<file path="config.mk">
export PLATFORM = asap7
export DESIGN_NAME = cr16_control_fsm
export DESIGN_NICKNAME = d
export VERILOG_FILES = /design/src/rtl/cr16_control_fsm.sv
export SDC_FILE = /design/constraint.sdc
export NUM_CORES = 1
export LEC_CHECK = 0
export ABC_AREA = 1
export ABC_CLOCK_PERIOD_IN_PS = 338
export BUFFER_PORTS_ARGS = -buffer_cell BUFx2_ASAP7_75t_R
export CAP_MARGIN = 15
export CELL_PAD_IN_SITES_DETAIL_PLACEMENT = 1
export CELL_PAD_IN_SITES_GLOBAL_PLACEMENT = 1
export CORE_MARGIN = 2
export CORE_UTILIZATION = 31
export CORNER = WC
export DETAILED_ROUTE_END_ITERATION = 8
export HOLD_SLACK_MARGIN = 5.0
export PLACE_DENSITY_LB_ADDON = 0.1
export SYNTH_ARGS = -nofsm -noshare
export SYNTH_HDL_FRONTEND = slang
export SYNTH_SLANG_ARGS = --single-unit
</file>
<file path="constraint.sdc">
# times in ps, capacitances in fF
create_clock -name clk -period 338 [get_ports clk]
set_input_delay 50.7 -clock clk [delete_from_list [all_inputs] [get_ports clk]]
set_output_delay 50.7 -clock clk [all_outputs]
set_load 0.5 [all_outputs]
</file>
<file path="src/rtl/cr16_control_fsm.sv">
// Multicycle control unit for the CR16-subset core: sequences fetch, decode,
// execute, memory and writeback, driving every datapath enable and mux select.
module cr16_control_fsm #(
    parameter int WIDTH   = 16,
    parameter int REGBITS = 4
) (
    input  logic             clk,
    input  logic             reset,
    input  logic [WIDTH-1:0] instr,
    input  logic [7:0]       PSROut,
    input  logic             memReady,
    output logic             PCEN,
    output logic             PSREN,
    output logic             nextInstruction,
    output logic             updateAddress,
    output logic             StoreReg,
    output logic             WriteData,
    output logic             regWrite,
    output logic             memWrite,
    output logic             ZeroExtend,
    output logic             PCinstruction,
    output logic             SrcB,
    output logic             shiftType,
    output logic [3:0]       ALUcond,
    output logic             JmpEN,
    output logic             BranchEN,
    output logic             JALEN,
    output logic [1:0]       chooseResult,
    output logic [3:0]       state
);

    typedef enum logic [3:0] {
        FETCH    = 4'd0,
        DECODE   = 4'd1,
        ALU_EX   = 4'd2,
        SHIFT_EX = 4'd3,
        LOAD_ADR = 4'd4,
        LOAD_WB  = 4'd5,
        STORE    = 4'd6,
        BRANCH   = 4'd7,
        JUMP     = 4'd8,
        JAL_LINK = 4'd9,
        JAL_JUMP = 4'd10
    } state_t;

    state_t curState_r;
    state_t nextState_s;

    logic [REGBITS-1:0] op_s;
    logic [REGBITS-1:0] cond_s;
    logic [REGBITS-1:0] ext_s;
    logic [REGBITS-1:0] aluOp_s;
    logic               condTrue_s;
    logic               unusedBits_s;

    assign op_s   = instr[15:12];
    assign cond_s = instr[11:8];
    assign ext_s  = instr[7:4];

    // Rsrc and the reserved flag bits play no part in control decode.
    assign unusedBits_s = ^{instr[3:0], PSROut[4:3], PSROut[1]};

    function automatic logic evalCond(input logic [3:0] cond, input logic c, input logic l,
                                      input logic f, input logic z, input logic n);
        logic result;
        case (cond)
            4'b0000: result = z;
            4'b0001: result = ~z;
            4'b0010: result = c;
            4'b0011: result = ~c;
            4'b0100: result = l;
            4'b0101: result = ~l;
            4'b0110: result = n;
            4'b0111: result = ~n;
            4'b1000: result = f;
            4'b1001: result = ~f;
            4'b1010: result = ~l & ~z;
            4'b1011: result = l | z;
            4'b1100: result = ~n & ~z;
            4'b1101: result = n | z;
            4'b1110: result = 1'b1;
            4'b1111: result = 1'b0;
            default: result = 1'b0;
        endcase
        return result;
    endfunction

    assign condTrue_s = evalCond(cond_s, PSROut[0], PSROut[2], PSROut[5], PSROut[6], PSROut[7]);
    assign aluOp_s    = (op_s == 4'b0000) ? ext_s : op_s;
    assign state      = curState_r;

    // State register; reset aborts whatever instruction is in flight.
    always_ff @(posedge clk or negedge reset) begin
        if (!reset) begin
            curState_r <= FETCH;
        end else begin
            curState_r <= nextState_s;
        end
    end

    // Next-state and output decode; everything is forced low while reset is held.
    always_comb begin
        nextState_s     = curState_r;
        PCEN            = 1'b0;
        PSREN           = 1'b0;
        nextInstruction = 1'b0;
        updateAddress   = 1'b0;
        StoreReg        = 1'b0;
        WriteData       = 1'b0;
        regWrite        = 1'b0;
        memWrite        = 1'b0;
        ZeroExtend      = 1'b0;
        PCinstruction   = 1'b0;
        SrcB            = 1'b0;
        shiftType       = 1'b0;
        ALUcond         = 4'b0000;
        JmpEN           = 1'b0;
        BranchEN        = 1'b0;
        JALEN           = 1'b0;
        chooseResult    = 2'b00;
        if (!reset) begin
            nextState_s = FETCH;
        end else begin
            case (curState_r)
                FETCH: begin
                    updateAddress = 1'b1;
                    if (memReady) begin
                        nextInstruction = 1'b1;
                        PCEN            = 1'b1;
                        PCinstruction   = 1'b1;
                        nextState_s     = DECODE;
                    end else begin
                        nextState_s = FETCH;
                    end
                end
                DECODE: begin
                    case (op_s)
                        4'b0000, 4'b0001, 4'b0010, 4'b0011,
                        4'b0101, 4'b1001, 4'b1011, 4'b1101, 4'b1111: nextState_s = ALU_EX;
                        4'b1000: nextState_s = SHIFT_EX;
                        4'b1100: nextState_s = BRANCH;
                        4'b0100: begin
                            case (ext_s)
                                4'b0000: nextState_s = LOAD_ADR;
                                4'b0100: nextState_s = STORE;
                                4'b1000: nextState_s = JAL_LINK;
                                4'b1100: nextState_s = JUMP;
                                default: nextState_s = FETCH;
                            endcase
                        end
                        default: nextState_s = FETCH;
                    endcase
                end
                ALU_EX: begin
                    ALUcond      = aluOp_s;
                    SrcB         = (op_s == 4'b0000);
                    ZeroExtend   = (op_s == 4'b0001) || (op_s == 4'b0010) || (op_s == 4'b0011);
                    chooseResult = 2'b01;
                    WriteData    = 1'b1;
                    PSREN        = 1'b1;
                    regWrite     = (aluOp_s != 4'b1011);
                    nextState_s  = FETCH;
                end
                SHIFT_EX: begin
                    shiftType    = ~ext_s[2];
                    chooseResult = 2'b00;
                    WriteData    = 1'b1;
                    regWrite     = 1'b1;
                    nextState_s  = FETCH;
                end
                LOAD_ADR: begin
                    nextState_s = memReady ? LOAD_WB : LOAD_ADR;
                end
                LOAD_WB: begin
                    regWrite    = 1'b1;
                    nextState_s = FETCH;
                end
                STORE: begin
                    StoreReg    = 1'b1;
                    memWrite    = 1'b1;
                    nextState_s = memReady ? FETCH : STORE;
                end
                BRANCH: begin
                    BranchEN    = 1'b1;
                    PCEN        = condTrue_s;
                    nextState_s = FETCH;
                end
                JUMP: begin
                    JmpEN       = 1'b1;
                    SrcB        = 1'b1;
                    PCEN        = condTrue_s;
                    nextState_s = FETCH;
                end
                JAL_LINK: begin
                    chooseResult = 2'b11;
                    WriteData    = 1'b1;
                    regWrite     = 1'b1;
                    nextState_s  = JAL_JUMP;
                end
                JAL_JUMP: begin
                    JALEN       = 1'b1;
                    PCEN        = 1'b1;
                    nextState_s = FETCH;
                end
                default: begin
                    nextState_s = FETCH;
                end
            endcase
        end
    end

endmodule
</file>
### Yosys cells after proc, flatten, opt, wreduce, memory -nomap -nowiden

Index checks and enable logic that the tools add are counted.

* add/sub/neg operators: 0
* multipliers: 0
* divide/modulo/power cells: 0
* $lt $le $gt $ge: 0
* equality and inequality tests: 40
* shift operators: 0
* multiplexer cells: 40
* bitwise logic cells: 10
* reduce and logical (&&, ||, !) cells: 10

Operator list (number)
* equality test 4 bit (second input constant): 19
* equality test 4 x 3 -> 1 bit (second input constant): 11
* one-hot mux 4 bit (4 select lines): 2
* 2-to-1 mux 1 bit: 26
* equality test 4 x 2 -> 1 bit (second input constant): 6
* one-hot mux 4 bit (5 select lines): 1
* zero test 4 bit: 4
* 2-to-1 mux 4 bit: 4
* one-hot mux 1 bit (16 select lines): 1
* equality test 4 x 1 -> 1 bit (second input constant): 3
* OR reduction 9 bit: 1
* NOT 1 bit: 6
* OR reduction 3 bit: 2
* inequality test 4 bit (second input constant): 1
* one-hot mux 1 bit (2 select lines): 2
* one-hot mux 2 bit (2 select lines): 1
* 2-to-1 mux 3 bit: 1
* one-hot mux 1 bit (3 select lines): 1
* AND 1 bit: 2
* logical OR 1 bit: 2
* 2-to-1 mux 2 bit: 1
* bitwise OR 1 bit: 2
* OR reduction 2 bit: 1

* bits in registers: 4
* bits in latches: 0
* memory bits (writable): 0
* bits in read-only memories: 0
* bits of input ports: 27
* output and inout port bits: 25
* logic and storage cells: 101
* memories kept: 0

### Longest topological paths before layout

Gate-level depths: netlist of run 1.

* word-level depth: 5
* gate-level depth with buffers: 10
* mapped depth without buffers: 9

### Least setup slack after synthesis of run 1

OpenSTA, ideal clock, no wires.

* path type: flip-flop to output port
* from: register curState_r[2] (netlist: state[2])
* to: output ZeroExtend
* data arrival time: 313.2 ps
* data required time: 287.3 ps
* setup slack: -25.9 ps
* stages on the path, launching flop included: 6
* buffers on the path: 1
* cell sequence: DFFASRHQNx1 -> AND2x2 -> AND3x1 -> AND2x4 -> OA211x2 -> BUFx3

* word-level cells in the longest chain between the ends: 3

RTL lines
* start, declared: RTL line 46 `state_t curState_r;`
* start signal, assigned: RTL line 97 `curState_r <= nextState_s;`
* equality test 4 x 2 -> 1 bit: RTL line 124 `case (curState_r)`
* 2-to-1 mux 1 bit: RTL line 124
* 2-to-1 mux 1 bit: RTL line 121 `if (!reset) begin`
* end, declared: RTL line 20 `output logic ZeroExtend,`

No other way between the ends.

### Final worst setup path of run 1

* from: register curState_r[2] (netlist: state[2])
* to: output WriteData

* word-level cells in the longest chain between the ends: 4
* elaborated cells on any way between the ends: 6

RTL lines
* equality test 4 bit or equality test 4 x 2 -> 1 bit (tied branches): RTL line 124
* OR reduction 3 bit (no line) (*)
* 2-to-1 mux 1 bit (*): RTL line 124
* 2-to-1 mux 1 bit (*): RTL line 121
* end, declared: RTL line 17 `output logic WriteData,`

Mark *: on every way between the ends. The rest lies on a longest branch, timed or not.

==> flow_summary.toml, run 1 <==
[status]
status = "finished with violations"
violations = "negative setup slack"

[die]
die-area_um2 = 115
fp.dieH_um = 10.7
core_um2 = 43.0
start_util = 0.327
io-pin-count = 52
die_x_um = 10.7
rows = 24

[timing]
fin_tns_setup_ps = -1487
setup_viol = 25
fin_worst_skew_ps = 2.17
tightest_slew_ps = 86.0
final_max_slew_viol_count = 0
finalHoldViolCount = 0
holdWs_ps = 55.4
rsz0062_at_grt = "yes"
post-route-period-util = 1.27
maxSlewHeadroom = 0.731
fmax_ghz = 2.32
fin_crit_ps = 430
fin_ws_ps = -92.3

[route]
routed-via-count = 1482
vias_per_cell = 5.43
wl_per_cell_um = 1.67
drc = 0
wl_m4_um = 51
ant_nets = 0
wl_m2_um = 154
m3_length_um = 229
first_pass_iters = 2
wl_um = 455
drtIter0Drc = 4

[power]
powerDensity_mw_per_mm2 = 2240
p_sw_frac = 0.411
clock_power_share = 0.224
switchingPower_uw = 20.3
p_leak_nw = 338
p_int_uw = 28.7
power_frac_comb = 0.627
p_seq_frac = 0.148
peakVddDrop_mv = 0.436

[clocking]
cts_tree = "done"
clk_path_buf_depth = 2
cts_max_level = 1
clkTransAtPathRegs_ps = 14
cts.root.buffer_cell = "BUFx2"
cts.sinks = 4
cts_made_buffers = 3
clk_latency_ps = 50

[job]
cap_viol_max_count = 0

[layout]
layout-drive-gt1-share = 0.578
largest_reg_flops = 4
fin_nets = 254
diodes = 0
area_growth_pct = 56.6
nFillCells = 371

[logic_synthesis]
ys_seq_area_frac = 0.108
syn-cell-area_um2 = 14.1
ys_ff_latch = 4
async_reset_ff_frac = 1.00
synth.most_common_cell = "INVx1"
synth_area_leaders = "NAND2x1 (11%), DFFASRHQNx1 (11%), AND2x2 (9.3%), AND3x1 (7.5%), AOI21x1 (7.5%)"
synth-main-ff-cell = "DFFASRHQNx1"
postSynthCellCount = 143
synth_largest_area_cell = "NAND2x1"
yosysWarningCount = 1
synth.cells.most_frequent = "INVx1 (21), NAND2x1 (18), AND2x2 (15), AND3x1 (12), NOR2x1 (12)"
yosysTopAreaCellShare = 0.112
yosysUniqueCellTypes = 30
postSynthAreaPerCell_um2 = 0.0983

[placed_design]
gp_congestion = 0.560
port_buffers = 44
place_hpwl_um = 392

[worst_setup_path]
r2r-end = "state[1]"
rrSetupSlack_ps = -30
start_kind = "flip-flop"
r2r_cells = 7
crit_path_end_kind = "primary output"
worstReg2RegStart = "state[3]"
worst-path-max-fanout = 3
crit_arrival_ps = 380
worstSetupStartpoint = "state[2]"
crit_type = "reg -> out"
timing.critical_path.to = "WriteData"
required_ps = 287

[grt]
grt_pass1_wl_um = 737
grt_overflow_total = 0
grt_max_degree = 13
grt_pass1_vias = 1584
track_usage = 0.0499

[min_path]
worstHoldPathType = "in -> reg"
[how the worst min path moves through the flow]
stage | start | to | slack [ps] | cells after the start
after floorplan | reset | state[0] | 22 | 0
after global placement | reset | state[3] | 110 | 2
after detailed placement | reset | state[2] | 110 | 2
after CTS | reset | state[2] | 55 | 2
after global routing | reset | state[2] | 55 | 2
final | reset | state[2] | 55 | 2
[cell families (layout without fill, tap and decap cells)]
logic type,after synthesis,count (layout),synth area share
buffers and inverters,34,113,0.140
AO/OA/AOI/OAI,35,35,0.279
AND/OR/NAND/NOR,69,69,0.470
flip-flops,4,4,0.108
other,1,4,0.00311
[metrics by stage]
| stage | instance area [um^2] | util | std cells | worst slack, ps | power, mW |
|---|---|---|---|---|---|
| 3_5_place_dp | 20.4 | 0.473 | 259 | -45.0 | 0.0363 |
| 5_1_grt | 22.0 | 0.512 | 273 | -105 | 0.0521 |
| 4_1_cts | 21.8 | 0.507 | 272 | -92.1 | 0.0491 |
| 3_3_place_gp | 20.4 | 0.473 | 259 | -40.8 | 0.0358 |
| 6_report | 22.0 | 0.512 | 273 | -92.3 | 0.0493 |
| 2_1_floorplan | 14.2 | - | 146 | -20.6 | 0.0243 |
[placed cells by master, fill, tap and decap left out, drive strengths merged, types with 4 or more instances in the layout]
cell type and count:
AOI21 9, NAND2 20, AND2 17, OAI21 5, AND3 12, INV 28
NOR2 16, TIEHI 4, DFFASRHQN 4, AO21 9, OA21 4, BUF 85
[power by group through the flow]
stage / registers, mW / clock network [mW] / logic [mW]
6_report: 0.00732 / 0.0111 / 0.0309
5_1_grt: 0.00735 / 0.0120 / 0.0327
4_1_cts: 0.00731 / 0.0111 / 0.0307
3_5_place_dp: 0.00755 / 0 / 0.0287
3_3_place_gp: 0.00754 / 0 / 0.0282
2_1_floorplan: 0.00764 / 0 / 0.0166
[per-layer routing]
layer,up-vias,GRT usage,share of wire
M7,-,0,0
M6,0,0,0
M5,0,0.0128,0.044
M4,27,0.0299,0.11
M3,70,0.107,0.50
M2,768,0.0920,0.34
M1,617,-,-
[critical path, stage by stage (launching register included)]
cell,delay (ps)
DFFASRHQNx1,82
BUFx3,42
INVx5,14
NOR2x2,18
INVx4,19
NOR2x2,18
AND2x4,30
AO21x2,39
AO21x2,38
BUFx3,26
[cell type report]
cell class / instances / area [um^2] / share of cell area
Timing Repair Buffer: 82 / 6.63 / 0.301
Inverter: 28 / 1.46 / 0.0662
Tap cell: 48 / 1.40 / 0.0636
Multi-Input combinational cell: 104 / 10.6 / 0.482
Clock buffer: 3 / 0.219 / 0.00993
Sequential cell: 4 / 1.52 / 0.0689
Tie cell: 4 / 0.175 / 0.00795
[timing repair]
action	CTS	global route
resized for setup	25	6
setup endpoints to repair	23	25
pin swaps	8	2
hold buffers	0	0
setup buffers	10	3
(Power assumes the default switching activity.)
==> inputs of run 2 (changes only) <==
--- a/config.mk
+++ b/config.mk
@@ -17,6 +17,7 @@
 export DETAILED_ROUTE_END_ITERATION = 8
 export HOLD_SLACK_MARGIN = 5.0
 export PLACE_DENSITY_LB_ADDON = 0.1
+export REMOVE_ABC_BUFFERS = 1
 export SYNTH_ARGS = -nofsm -noshare
 export SYNTH_HDL_FRONTEND = slang
 export SYNTH_SLANG_ARGS = --single-unit
==> flow_summary.toml, run 2 (synthesized netlist as in run 1, its figures left out) <==
[timing]
holdWs_ps = 57.2
maxSlewHeadroom = 0.715
finalHoldViolCount = 0
setup_viol = 25
fin_crit_ps = 439
tightest_slew_ps = 91.2
rsz0062_at_grt = "yes"
fin_tns_setup_ps = -1755
fmax_ghz = 2.28
fin_worst_skew_ps = 2.11
final_max_slew_viol_count = 0
post-route-period-util = 1.30
fin_ws_ps = -101

[clocking]
clk_latency_ps = 52
cts_made_buffers = 3
cts_max_level = 1
cts.root.buffer_cell = "BUFx2"
clk_path_buf_depth = 2
holdBufCountCts = 0
cts.sinks = 4
cts_tree = "done"
clkTransAtPathRegs_ps = 16

[die]
start_util = 0.327
core_um2 = 43.0
die_x_um = 10.7
fp.dieH_um = 10.7
rows = 24
io-pin-count = 52
die-area_um2 = 115

[status]
violations = "negative setup slack"
status = "finished with violations"

[worst_setup_path]
crit_path_end_kind = "primary output"
worstReg2RegStart = "state[3]"
start_kind = "flip-flop"
required_ps = 287
crit_type = "reg -> out"
worstSetupStartpoint = "state[2]"
crit_arrival_ps = 388
rrSetupSlack_ps = -50
worst-path-max-fanout = 7

[route]
first_pass_iters = 3
routed-via-count = 1466
drtIter0Drc = 10
ant_nets = 0
wl_m4_um = 52
vias_per_cell = 5.35
m3_length_um = 207
wl_per_cell_um = 1.65
wl_um = 452
wl_m2_um = 165
drc = 0

[layout]
regArea_um2 = 1.52
fin_nets = 255
layout-drive-gt1-share = 0.580
utilization = 0.521
final_common_cell = "BUFx2"
final_cell_area_um2 = 22.4
nFillCells = 387
layout_common_cells = "BUFx2 (56), BUFx3 (24), INVx1 (20)"
area_growth_pct = 59.5
diodes = 0
largest_reg_flops = 4
multi_input_area_um2 = 10.8

[grt]
grt_pass1_vias = 1532
track_usage = 0.0481
grt_pass1_wl_um = 707
grt_overflow_total = 0
grt_max_degree = 12

[job]
cap_viol_max_count = 0

[power]
p_leak_nw = 357
powerDensity_mw_per_mm2 = 2200
peakVddDrop_mv = 0.563

[placed_design]
gp_congestion = 0.520
dpl_cell_area_um2 = 20.4
place_ws_ps = -46.1
port_buffers = 44
place_hpwl_um = 396

[min_path]
worstHoldPathType = "in -> async"
[run 2: changes by cell type in the layout (fill, tap and decap cells not counted), sizes merged]
cell,change
BUF,+1
[run 2: path summary, 6_finish.rpt]
| kind | end | cells past startpoint |
|---|---|---|
| setup reg to reg | state[3] | 7 |
| hold reg to reg | state[3] | 4 |
| max in group asynchronous | state[1] | 2 |
| min in group clk | state[3] | 2 |
| setup / recovery | ZeroExtend | 5 |
| hold / removal | state[3] | 2 |
[run 2: per-layer routing]
layer | vias to the layer above | track usage | part of all wire
M7 | - | 0 | 0
M6 | 0 | 0 | 0
M5 | 0 | 0.0176 | 0.058
M4 | 20 | 0.0303 | 0.12
M3 | 68 | 0.0952 | 0.46
M2 | 759 | 0.0920 | 0.37
M1 | 619 | - | -
[run 2: area by class of cell]
cell class / count / share of cell area
Inverter: 28 / 0.0650
Sequential cell: 4 / 0.0676
Timing Repair Buffer: 83 / 0.305
Tie cell: 4 / 0.00780
Multi-Input combinational cell: 104 / 0.482
Tap cell: 48 / 0.0624
Clock buffer: 3 / 0.00975
[run 2: critical path, cell delays in order, from the launching register on]
cell	delay [ps]
DFFASRHQNx1	117
AND2x2	58
AND3x4	41
AND2x4	34
OA211x2	56
BUFx3	29
[run 2: what timing repair did]
| item | 4_1_cts | 5_1_grt |
|---|---|---|
| setup buffers | 7 | 6 |
| gates resized for setup | 28 | 14 |
| pin swaps | 10 | 4 |
| setup endpoints to repair | 25 | 25 |
[run 2: per-stage QoR]
step           power [mW]  std cells
6_report           0.0494        274
5_1_grt            0.0523        274
3_3_place_gp       0.0357        261
4_1_cts            0.0493        271
2_1_floorplan      0.0229        140
3_5_place_dp       0.0362        261
[run 2: report_power, final]
group	switching, mW	total (mW)	internal, mW	leakage, nW
Combinational	0.0155	0.0301	0.0143	346
Clock	0.00480	0.0118	0.00695	2.83
Sequential	0.000548	0.00749	0.00693	7.55
==> inputs of run 3 (changes only) <==
--- a/config.mk
+++ b/config.mk
@@ -16,7 +16,7 @@
 export CORNER = WC
 export DETAILED_ROUTE_END_ITERATION = 8
 export HOLD_SLACK_MARGIN = 5.0
-export PLACE_DENSITY_LB_ADDON = 0.1
+export PLACE_DENSITY_LB_ADDON = 0.25
 export REMOVE_ABC_BUFFERS = 1
 export SYNTH_ARGS = -nofsm -noshare
 export SYNTH_HDL_FRONTEND = slang
==> flow_summary.toml, run 3 (synthesized netlist as in run 1, its figures left out) <==
[status]
status = "finished with violations"
violations = "negative setup slack"

[worst_setup_path]
crit_path_end_kind = "primary output"
required_ps = 287
r2r-end = "state[1]"
max_stage_delay_ps = 120
start_kind = "flip-flop"
worst-path-max-fanout = 7
critPathSlowestCell = "DFFASRHQNx1"
critical_path_buf_inv_count = 1
worstReg2RegStart = "state[3]"
crit_chain = "AND2x2 -> AND3x4 -> AND2x4 -> OA211x2 -> BUFx3"
path_depth = 5
crit_arrival_ps = 388
r2r_cells = 7
crit_family = "simple AND/OR/NAND/NOR gates"
rrSetupSlack_ps = -25
crit_type = "reg -> out"

[die]
fp.dieH_um = 10.7
start_util = 0.327
rows = 24
core_um2 = 43.0
die-area_um2 = 115
io-pin-count = 52
die_x_um = 10.7

[placed_design]
dpl_cell_area_um2 = 21.0
place_hpwl_um = 404
place_ws_ps = -46.7
gp_congestion = 0.543
port_buffers = 44

[route]
wl_per_cell_um = 1.65
vias_per_cell = 5.35
ant_nets = 0
routed-via-count = 1498
wl_um = 463
drtIter0Drc = 14
drc = 0
first_pass_iters = 3

[layout]
largest_reg_flops = 4
area_growth_pct = 61.6
final_cell_area_um2 = 22.7
fin_nets = 261
final_common_cell = "BUFx2"
diodes = 0
layout_common_cells = "BUFx2 (64), BUFx3 (22), INVx1 (21)"
layout-drive-gt1-share = 0.582

[power]
powerDensity_mw_per_mm2 = 2250
finalPower_uw = 51.1
peakVddDrop_mv = 0.353
p_leak_nw = 355

[grt]
grt_pass1_vias = 1591
track_usage = 0.0492
grt_pass1_wl_um = 737
grt_max_degree = 13
grt_overflow_total = 0

[timing]
fmax_ghz = 2.28
fin_crit_ps = 439
post-route-period-util = 1.30
final_max_slew_viol_count = 0
fin_ws_ps = -101
fin_tns_setup_ps = -1509
maxSlewHeadroom = 0.704
tightest_slew_ps = 94.8
holdWs_ps = 46.9
fin_worst_skew_ps = 2.75
rsz0062_at_grt = "yes"
setup_viol = 25
finalHoldViolCount = 0

[clocking]
cts.sinks = 4
clk_latency_ps = 50
cts_max_level = 1
cts.root.buffer_cell = "BUFx2"
clkTransAtPathRegs_ps = 15
cts_tree = "done"
clk_path_buf_depth = 2
cts_made_buffers = 3

[job]
cap_viol_max_count = 0

[min_path]
worstHoldPathType = "in -> async"
-- run 3: cell types whose count changed in the layout (fill, tap and decap cells not counted), sizes merged --
cell  previous run  this run
BUF             86        92
-- run 3: repair_timing --
action	in CTS	in global routing
hold endpoints to repair	1	1
hold buffers	1	1
resized for setup	29	7
setup buffers	8	2
setup endpoints to repair	25	25
pin swaps	5	5
-- run 3: area by class of cell --
type	instances	area, um^2
flip-flops and latches	4	1.52
inverters	28	1.44
fillers	383	20.3
repair buffers	89	7.25
clock buffers	3	0.219
multi-input cells	104	10.7
well taps	48	1.40
tie cells	4	0.175
-- run 3: power by group --
group | switching, mW | total [mW] | leakage (nW) | internal (mW)
logic | 0.0161 | 0.0325 | 344 | 0.0160
clock network | 0.00412 | 0.0111 | 2.83 | 0.00694
registers | 0.000597 | 0.00754 | 7.55 | 0.00694
-- run 3: how the worst max path moves through the flow --
stage	slack [ps]	start	to
CTS	-97	state[2]	WriteData
detailed placement	-47	state[2]	WriteData
global route	-111	state[2]	WriteData
finish	-101	state[2]	ZeroExtend
global placement	-42	state[2]	WriteData
floorplan	-11	state[2]	WriteData
-- run 3: metal layers --
metal / wire [um] / vias up / GRT usage
M7: 0 / - / 0
M6: 0 / 0 / 0
M5: 23 / 0 / 0.0143
M4: 42 / 33 / 0.0224
M3: 252 / 76 / 0.117
M2: 144 / 758 / 0.0820
M1: - / 631 / -
-- run 3: metrics by stage --
step / util / cells
finish: 0.528 / 280
global route: 0.528 / 280
CTS: 0.522 / 279
detailed placement: 0.487 / 268
global placement: 0.487 / 268
floorplan: - / 140
